==> src/rtl/game_ctrl_fsm.sv <==
// Game-flow controller: key-edge decode, frame-timed countdown, play gating, winner latch.
// Latency: state and registered outputs update one cycle after the qualifying input is sampled.
// Backpressure: none; every input is sampled each cycle and nothing is ever stalled.
//
// Ports:
//   Clk, Reset   - system clock, synchronous active-high reset
//   frame_tick   - one-cycle pulse per video frame (drives the countdown)
//   keycodes     - packed per-player keycodes, player i at [8i+7:8i]
//   game_over    - per-player top-out level flags
//   outputState  - current state code (HALTED 000, IDLE 001, PLAYING 010, COUNTDOWN 100, PAUSED 101)
//   running      - high only while PLAYING
//   clear_board  - one-cycle pulse asking the playfields to clear
//   countdown    - remaining countdown frames
//   winner, tie  - surviving players / all-topped-out flag, valid in HALTED
module game_ctrl_fsm #(
    parameter int         NUM_PLAYERS      = 2,
    parameter logic [7:0] START_KEY        = 8'h2C,
    parameter logic [7:0] PAUSE_KEY        = 8'h13,
    parameter int         COUNTDOWN_FRAMES = 180
) (
    input  logic                                   Clk,
    input  logic                                   Reset,
    input  logic                                   frame_tick,
    input  logic [8*NUM_PLAYERS-1:0]               keycodes,
    input  logic [NUM_PLAYERS-1:0]                 game_over,
    output logic [2:0]                             outputState,
    output logic                                   running,
    output logic                                   clear_board,
    output logic [$clog2(COUNTDOWN_FRAMES+1)-1:0]  countdown,
    output logic [NUM_PLAYERS-1:0]                 winner,
    output logic                                   tie
);

    localparam int            CW      = $clog2(COUNTDOWN_FRAMES + 1);
    localparam logic [CW-1:0] CD_LOAD = CW'(COUNTDOWN_FRAMES);
    localparam logic [CW-1:0] CD_ONE  = CW'(1);

    typedef enum logic [2:0] {
        HALTED    = 3'b000,
        IDLE      = 3'b001,
        PLAYING   = 3'b010,
        COUNTDOWN = 3'b100,
        PAUSED    = 3'b101
    } state_t;

    state_t                   state_q;
    state_t                   state_d;
    logic [8*NUM_PLAYERS-1:0] prev_keys;
    logic [CW-1:0]            countdown_d;
    logic [NUM_PLAYERS-1:0]   winner_d;
    logic                     tie_d;
    logic                     clear_board_d;
    logic                     start_press;
    logic                     pause_press;

    // A key counts only on the cycle its code first appears, so a held key
    // produces a single event. Events from all players are merged.
    always_comb begin
        start_press = 1'b0;
        pause_press = 1'b0;
        for (int i = 0; i < NUM_PLAYERS; i++) begin
            if ((keycodes[8*i +: 8] == START_KEY) && (prev_keys[8*i +: 8] != START_KEY))
                start_press = 1'b1;
            if ((keycodes[8*i +: 8] == PAUSE_KEY) && (prev_keys[8*i +: 8] != PAUSE_KEY))
                pause_press = 1'b1;
        end
    end

    always_ff @(posedge Clk) begin
        if (Reset) begin
            state_q     <= IDLE;
            prev_keys   <= '0;
            countdown   <= '0;
            winner      <= '0;
            tie         <= 1'b0;
            clear_board <= 1'b0;
        end else begin
            state_q     <= state_d;
            prev_keys   <= keycodes;
            countdown   <= countdown_d;
            winner      <= winner_d;
            tie         <= tie_d;
            clear_board <= clear_board_d;
        end
    end

    always_comb begin
        state_d       = state_q;
        countdown_d   = countdown;
        winner_d      = winner;
        tie_d         = tie;
        clear_board_d = 1'b0;

        case (state_q)
            IDLE: begin
                if (start_press) begin
                    state_d       = COUNTDOWN;
                    countdown_d   = CD_LOAD;
                    clear_board_d = 1'b1;
                end
            end

            // Decrement happens only while already in COUNTDOWN, so a tick on
            // the entry edge never eats into the freshly loaded value.
            COUNTDOWN: begin
                if (frame_tick) begin
                    if (countdown <= CD_ONE) begin
                        state_d     = PLAYING;
                        countdown_d = '0;
                    end else begin
                        countdown_d = countdown - CD_ONE;
                    end
                end
            end

            // Top-out beats a simultaneous pause press.
            PLAYING: begin
                if (|game_over) begin
                    state_d = HALTED;
                    if (&game_over) begin
                        winner_d = '0;
                        tie_d    = 1'b1;
                    end else begin
                        winner_d = ~game_over;
                        tie_d    = 1'b0;
                    end
                end else if (pause_press) begin
                    state_d = PAUSED;
                end
            end

            // Resuming goes through a fresh countdown but keeps the boards.
            PAUSED: begin
                if (pause_press) begin
                    state_d     = COUNTDOWN;
                    countdown_d = CD_LOAD;
                end
            end

            HALTED: begin
                if (start_press) begin
                    state_d       = COUNTDOWN;
                    countdown_d   = CD_LOAD;
                    clear_board_d = 1'b1;
                    winner_d      = '0;
                    tie_d         = 1'b0;
                end
            end

            default: begin
                state_d     = IDLE;
                countdown_d = '0;
                winner_d    = '0;
                tie_d       = 1'b0;
            end
        endcase
    end

    assign outputState = state_q;
    assign running     = (state_q == PLAYING);

endmodule

==> config.mk <==
export PLATFORM = asap7
export DESIGN_NAME = game_ctrl_fsm
export DESIGN_NICKNAME = d
export VERILOG_FILES = /design/src/rtl/game_ctrl_fsm.sv
export SDC_FILE = /design/constraint.sdc
export NUM_CORES = 1
export LEC_CHECK = 0
export ABC_AREA = 1
export BUFFER_PORTS_ARGS = -buffer_cell BUFx2_ASAP7_75t_R
export CAP_MARGIN = 20
export CORE_MARGIN = 1
export CORE_UTILIZATION = 50
export CORNER = TC
export CTS_BUF_LIST = BUFx4_ASAP7_75t_R
export DETAILED_ROUTE_END_ITERATION = 16
export PLACE_DENSITY_LB_ADDON = 0.25
export SYNTH_ARGS = -nofsm -noshare
export SYNTH_HDL_FRONTEND = slang
export SYNTH_SLANG_ARGS = --single-unit
export TNS_END_PERCENT = 50
==> constraint.sdc <==
# times in ps, capacitances in fF
create_clock -name Clk -period 660 [get_ports Clk]
set_clock_uncertainty 5 [all_clocks]
set_input_delay 99 -clock Clk [delete_from_list [all_inputs] [get_ports Clk]]
set_output_delay 99 -clock Clk [all_outputs]
set_load 10 [all_outputs]
==> impl_metrics.tcl, run 1 <==
set metrics [dict create \
    internal-power_uw 82.2 \
    grt_start_max_net_pins 24 \
    placed_cell_area_um2 31.7 \
    grt_pass1_vias 1864 \
    wl_m3_um 207 \
    critical_path_class "reg2out" \
    wl_m2_um 166 \
    rsz0062_at_grt "no" \
    portBuffers 36 \
    grtUsageTotal_pct 6.53 \
    synthCells 233 \
    initial_utilization_pct 51.7 \
    min_from "winner[0]" \
    synth-seq-cells 31 \
    worstPathMaxFanout 6 \
    ir_worst_vdd_mv 1.06 \
    fin_setup_tns_ps 0 \
    holdBufCountCts 0 \
    areaGrowthSynthToFinish_pct 16.5 \
    start_kind "register" \
    r2r-start "outputState[1]" \
    critical_path.top_delay_family "flip-flops" \
    clockBufferDepth 2 \
    status "finished, final reports clean" \
    setup_viol_count_final 0 \
    seq_area_frac_synth_pct 32.4 \
    swShare_pct 25.6 \
    startpoint "outputState[1]" \
    tightestPinTransition_ps 133 \
    drt_iter0_markers 49 \
    overflow 0 \
    ant_nets 0 \
    postLayoutCellArea_um2 32.5 \
    synth_fp_nets 254 \
    pwr-share-comb_pct 13.5 \
    diodes 0 \
    die_area_um2 89.7 \
    yosysTopAreaCell "DFFHQNx1" \
    drc 0 \
    post_cts_resized 0 \
    drv_slew 0 \
    wirelength_um 433 \
    r2r_cells 8 \
    slew_headroom_pct 58.6 \
    endpoint_kind "primary output" \
    slowest_delay_ps 75 \
    netlist_area_um2 27.9 \
    die_w_um 9.47 \
    cts_made_buffers 5 \
    leakagePower_uw 0.0303 \
    vias_per_cell 5.44 \
    power_switching_uw 28.3 \
    hold_violations 0 \
    fmax_mhz 2920 \
    grt_pass1_wl_um 733 \
    min_to "winner[0]" \
    gp_congestion 0.501 \
    die_h_um 9.47 \
    cts_root_buffer "BUFx4" \
    r2r_slack_ps 360 \
    clock_power_share_pct 33.9 \
    m4_length_um 34 \
    period_share_pct 51.8 \
    rows 27 \
    pwr-share-seq_pct 52.6 \
    io_pins 37 \
    fin_crit_ps 342 \
    firstDrtPassIters 2 \
    slowest_stage "DFFHQNx1" \
    synth_top_area_share_pct 32.4 \
    cts_tree "done" \
    htree_levels 2 \
    yosysUniqueCellTypes 29 \
    wl_per_cell_um 1.32 \
    maxCapViolations 0 \
    cp.required_ps 556 \
    syn_avg_cell_area_um2 0.120 \
    min_path_type "reg2reg" \
    vias 1779 \
    path_cells "INVx3, AND3x1, BUFx2" \
    cts_setup_buffers 0 \
    critPathArrivalTime_ps 238 \
    r2r-end "countdown[1]" \
    core_um2 53.9 \
    path_clk_slew_ps 19 \
    detailed_place_hpwl_um 356 \
    power_density_nw_per_um2 3400 \
    finalNetCount 293 \
    insertion_delay_ps 53 \
    drive_gt1_share_pct 38.1 \
    crit_buf_inv 2 \
    clock_sinks 31 \
    whs_path_depth 1 \
    synthTopCellsByArea "DFFHQNx1 32%, NOR2x1 12%, NAND2x1 10%, AOI21x1 5.9%, AND2x2 5.3%" \
    yosysWarnings 1 \
]
power by group through the flow:
| stage | registers (µW) | logic (µW) | clock network [µW] |
|---|---|---|---|
| 2_1_floorplan | 60.0 | 11.4 | 0 |
| 3_3_place_gp | 60.1 | 15.0 | 0 |
| 3_5_place_dp | 60.2 | 15.0 | 0 |
| 4_1_cts | 58.1 | 15.1 | 38.2 |
| 5_1_grt | 58.1 | 15.6 | 39.9 |
| 6_report | 58.1 | 15.0 | 37.5 |
synthesized netlist by cell type (all sizes together):
master and count:
OA211 1, NOR2 44, AOI211 2, AO21 9, AND3 11, OA21 3, BUF 4, AOI21 14
OR3 1, AND2 21, NAND3 1, OAI21 9, NAND2 41, XOR2 2, AND4 1, DFFHQN 31
INV 37, AO31 1
metrics by stage:
step | cells | util, % | setup slack (ps) | total power, µW | hold WS (ps)
after global placement | 319 | 58.9 | 322 | 75.1 | 53.8
after CTS | 327 | 60.3 | 316 | 111 | 54.3
after detailed placement | 319 | 58.9 | 321 | 75.2 | 53.3
after floorplan | 233 | - | 355 | 71.5 | 51.2
final | 327 | 60.3 | 318 | 111 | 53.5
after global routing | 327 | 60.3 | 310 | 114 | 56.5
layer usage:
metal	vias to the layer above	part of all wire (%)	global-route usage [%]
M4	26	7.9	3.05
M2	891	38	13.2
M1	793	-	-
M7	-	0	0
M3	69	48	12.7
M5	0	5.5	3.00
M6	0	0	0
layout make-up:
class                   instances  area (µm²)
clock inverters                 1      0.0583
well taps                      54        1.57
flip-flops and latches         31        9.04
fillers                       331        21.4
clock buffers                   7       0.714
repair buffers                 36        2.62
inverters                      37        2.00
multi-input cells             161        16.5
cells by family (layout without fill, tap and decap cells):
family	after synthesis	after routing	share of synthesized area, %
simple gates	120	120	42.0
flops	31	31	32.4
xor+xnor	2	2	1.15
compound gates	39	39	16.0
buf+inv	41	81	8.46
cells in the final DEF (no fill, tap or decap), types with 13 or more instances in the layout:
master and instances:
NOR2x1 39, BUFx2 36, INVx1 20, DFFHQNx1 31
AND2x2 17, AOI21x1 14, NAND2x1 33, INVx2 13
worst max-delay path by stage:
stage                               to  slack (ps)  depth (start not counted)
final                          running         318                          3
after global routing           running         310                          3
after CTS                      running         316                          3
after detailed placement  countdown[1]         321                         11
after global placement    countdown[5]         322                         11
after floorplan           countdown[0]         355                         11
worst register-to-register path, stage by stage (launching register included):
cell	delay [ps]
DFFHQNx1	75
AND3x4	46
INVx1	17
NOR2x1	16
AOI21x1	35
INVx5	26
NOR2x2	34
NAND2x1	19
AOI21x1	14
flip-flops by register name, summed over array words and instances, names as in the netlist:
name	flops
clear_board	1
countdown	8
outputState	3
prev_keys	16
tie	1
winner	2
Note: power is estimated with default switching activity, not from simulation.
==> run 2: changes to the inputs <==
clock period = 340 ps   (was 660 ps; I/O delays follow)
==> run 2 against run 1 <==
Net effect:
- sequential power grew 94%
- global-route usage shrank 0.20 points
- largest power group unchanged
- clock-buffer cell count decreased by 1
- die area unchanged
- via count grew 2.3%
- worst hold slack got worse by 44 ps
==> impl_metrics.tcl, run 2 (synthesis gave the netlist of run 1 again) <==
set metrics [dict create \
    status "finished, final reports clean" \
    layout_common_cells "39 x NOR2x1, 36 x BUFx2, 33 x NAND2x1" \
    pwr-share-seq_pct 53.2 \
    die_h_um 9.47 \
    hold_violations 0 \
    drive_gt1_share_pct 38.3 \
    clock_sinks 31 \
    overflow 0 \
    rows 27 \
    endpoint_kind "primary output" \
    cts_tree "done" \
    maxCapViolations 0 \
    placed_cell_area_um2 31.8 \
    finalNetCount 294 \
    period_share_pct 87.1 \
    holdBufCountCts 0 \
    die_w_um 9.47 \
    grtUsageTotal_pct 6.33 \
    start_kind "register" \
    clock_power_share_pct 33.0 \
    wirelength_um 426 \
    ant_nets 0 \
    final_common_cell "NOR2x1" \
    gp_congestion 0.500 \
    setup_viol_count_final 0 \
    largest_reg_flops 16 \
    rsz0062_at_grt "no" \
    cts_setup_buffers 0 \
    cts_root_buffer "BUFx4" \
    slew_headroom_pct 73.0 \
    nFillCells 319 \
    grt_start_max_net_pins 23 \
    final_core_util_pct 60.4 \
    pwr-share-comb_pct 13.8 \
    initial_utilization_pct 51.7 \
    grt_pass1_wl_um 705 \
    insertion_delay_ps 54 \
    path_clk_slew_ps 20 \
    clockBufferDepth 2 \
    internal-power_uw 155 \
    fin_setup_tns_ps 0 \
    critPathArrivalTime_ps 240 \
    io_pins 37 \
    vias_per_cell 5.55 \
    critical_path_class "reg2out" \
    die_area_um2 89.7 \
    firstDrtPassIters 2 \
    fin_crit_ps 296 \
    cp.required_ps 284 \
    multi_input_area_um2 16.5 \
    core_um2 53.9 \
    largest_register "prev_keys" \
    tightestPinTransition_ps 86.3 \
    vias 1820 \
    portBuffers 36 \
    drv_slew 0 \
    power_density_nw_per_um2 6500 \
    htree_levels 2 \
    worstPathMaxFanout 6 \
    postLayoutCellArea_um2 32.6 \
    drt_iter0_markers 20 \
    areaGrowthSynthToFinish_pct 16.7 \
    post_cts_resized 0 \
    whs_ps 9.93 \
    wl_per_cell_um 1.30 \
    leakagePower_uw 0.0303 \
    dp.cells 320 \
    power_switching_uw 56.3 \
    cts_made_buffers 5 \
    swShare_pct 26.6 \
    ir_worst_vdd_mv 1.65 \
    grt_pass1_vias 1786 \
    diodes 0 \
    ff_latch_area_um2 9.04 \
    fmax_mhz 3380 \
    fin_cells 328 \
    min_path_type "in2reg" \
    detailed_place_hpwl_um 349 \
    drc 0 \
]
==> run 2: cell count changes in the layout (fill, tap and decap cells not counted) <==
cell and delta:
INVx2 +1, BUFx3 +1, BUFx4 -1
==> run 2: per-layer routing <==
metal	wire length [µm]	GRT usage, %	vias up	share of wire [%]
M7	0	0	-	0
M6	0	0	0	0
M5	25	3.09	0	5.9
M4	38	2.91	27	8.9
M3	192	11.7	81	45
M2	170	13.4	917	40
M1	-	-	795	-
==> run 2: cell type report <==
cell class / instances / area share (%)
timing repair buffer: 37 / 8.33
clock buffer: 6 / 1.88
tap: 54 / 4.84
sequential: 31 / 27.8
inverter: 37 / 6.14
clock inverter: 2 / 0.358
multi-input combinational: 161 / 50.7
==> run 2: final timing paths <==
| check | start | to | slack, ps | cells after the start |
|---|---|---|---|---|
| setup / recovery | outputState[1] | running | 44 | 3 |
| hold / removal | keycodes[14] | prev_keys[14] | 10 | 3 |
| setup reg to reg | outputState[1] | countdown[5] | 46 | 8 |
| hold reg to reg | winner[1] | winner[1] | 54 | 1 |
==> run 2: metrics by stage <==
stage	setup slack, ps	total power (µW)
floorplan	35.9	139
detailed placement	47.7	146
finish	43.9	212
global placement	50.4	146
global route	32.7	217
CTS	43.2	212
==> run 2: power by group through the flow <==
stage          clock network [µW]  logic (µW)  registers, µW
6_report                     69.8        29.2            113
5_1_grt                      73.5        30.7            113
4_1_cts                      70.2        29.5            113
3_5_place_dp                    0        29.4            117
3_3_place_gp                    0        29.3            117
2_1_floorplan                   0        22.1            117
==> run 2: worst max-delay path, cell delays in order (launching register included) <==
cell      delay [ps]
DFFHQNx1          74
INVx3             17
AND3x1            45
BUFx2             48
==> run 3: changes to the inputs <==
CELL_PAD_IN_SITES_DETAIL_PLACEMENT = 1   (was default)
CELL_PAD_IN_SITES_GLOBAL_PLACEMENT = 1   (was default)
CORE_UTILIZATION = 45   (was 50)
==> run 3 against run 2 <==
Net effect:
- largest power group unchanged
- setup slack lost 1.9 ps
- global-route usage grew 0.067 points
- final cell count grew 0.61%
- sequential cell count is the same
- register-to-register slack is essentially flat
==> impl_metrics.tcl, run 3 (synthesis gave the netlist of run 1 again) <==
set metrics [dict create \
    endpoint_kind "primary output" \
    setup_viol_count_final 0 \
    cts_tree "done" \
    cts_made_buffers 5 \
    start_kind "register" \
    clock_power_share_pct 32.9 \
    vias_per_cell 5.52 \
    io_pins 37 \
    grt_pass1_wl_um 789 \
    wirelength_um 474 \
    largest_register "prev_keys" \
    clock_sinks 31 \
    power_switching_uw 56.1 \
    clockBufferDepth 2 \
    vias 1822 \
    initial_utilization_pct 47.1 \
    finalPower_uw 212 \
    critPathArrivalTime_ps 242 \
    tightestPinTransition_ps 88.4 \
    fin_setup_tns_ps 0 \
    status "finished, final reports clean" \
    r2r_slack_ps 46 \
    finalNetCount 294 \
    diodes 0 \
    die_h_um 9.87 \
    swShare_pct 26.5 \
    ant_nets 0 \
    slew_headroom_pct 72.4 \
    drv_slew 0 \
    die_area_um2 97.5 \
    rows 28 \
    hold_violations 0 \
    fin_crit_ps 298 \
    maxCapViolations 0 \
    critical_path_class "reg2out" \
    final_core_util_pct 55.1 \
    period_share_pct 87.7 \
    holdBufCountCts 0 \
    ir_worst_vdd_mv 1.90 \
    die_w_um 9.87 \
    rsz0062_at_grt "no" \
    cts_root_buffer "BUFx4" \
    largest_reg_flops 16 \
    cts_setup_buffers 0 \
    grt_pass1_vias 1884 \
    areaGrowthSynthToFinish_pct 16.9 \
    drive_gt1_share_pct 38.3 \
    gp_congestion 0.502 \
    internal-power_uw 155 \
    portBuffers 36 \
    htree_levels 2 \
    nFillCells 466 \
    detailed_place_hpwl_um 395 \
    path_clk_slew_ps 20 \
    fin_cells 330 \
    grtUsageTotal_pct 6.40 \
    post_cts_resized 0 \
    firstDrtPassIters 2 \
    pre_cts_slack_ps 46.7 \
    fin_ws_ps 42.0 \
    insertion_delay_ps 54 \
    fmax_mhz 3360 \
    pwr-share-seq_pct 53.3 \
    pwr-share-comb_pct 13.9 \
    drc 0 \
    leakagePower_uw 0.0303 \
    wl_per_cell_um 1.44 \
    power_density_nw_per_um2 6490 \
    layout_common_cells "39 x NOR2x1, 36 x BUFx2, 33 x NAND2x1" \
    grt_start_max_net_pins 23 \
    cp.required_ps 284 \
    dp.cells 322 \
    core_um2 59.2 \
    drt_iter0_markers 19 \
    min_path_type "in2reg" \
    overflow 0 \
    worstPathMaxFanout 6 \
    final_common_cell "NOR2x1" \
]
run 3: through the flow:
step / hold WS (ps) / instance area [µm²]
global route: 10.9 / 32.6
finish: 11.5 / 32.6
CTS: 10.7 / 32.6
global placement: 53.7 / 31.9
floorplan: 47.5 / 27.9
detailed placement: 53.1 / 31.9
run 3: metal layers:
metal	global-route usage, %	wire, µm	part of all wire, %
M7	0	0	0
M6	0	0	0
M5	2.76	24	5.1
M3	12.7	233	49
M4	2.52	27	5.7
M2	13.2	188	40
run 3: area by class of cell:
| cell class | instances | area (µm²) | area share (%) |
|---|---|---|---|
| clock buffer | 6 | 0.612 | 1.88 |
| clock inverter | 2 | 0.117 | 0.358 |
| inverter | 37 | 2.00 | 6.12 |
| multi-input combinational | 161 | 16.5 | 50.6 |
| sequential | 31 | 9.04 | 27.7 |
| tap | 56 | 1.63 | 5.01 |
| timing repair buffer | 37 | 2.71 | 8.31 |
run 3: power by group through the flow:
stage / Sequential [µW] / Clock, µW / Combinational [µW]
2_1_floorplan: 117 / 0 / 22.1
3_3_place_gp: 117 / 0 / 29.3
3_5_place_dp: 117 / 0 / 29.6
4_1_cts: 113 / 70.0 / 29.7
5_1_grt: 113 / 73.5 / 30.9
6_report: 113 / 69.5 / 29.3
run 3: worst paths after layout:
check	cells after the start	endpoint	start
min	3	prev_keys[10]	keycodes[10]
max reg2reg	8	countdown[6]	outputState[1]
max	3	running	outputState[1]
min reg2reg	1	winner[0]	winner[0]
run 3: critical path, cell delays in order, from the launching register on:
cell	delay (ps)
DFFHQNx1	75
INVx3	17
AND3x1	45
BUFx2	48
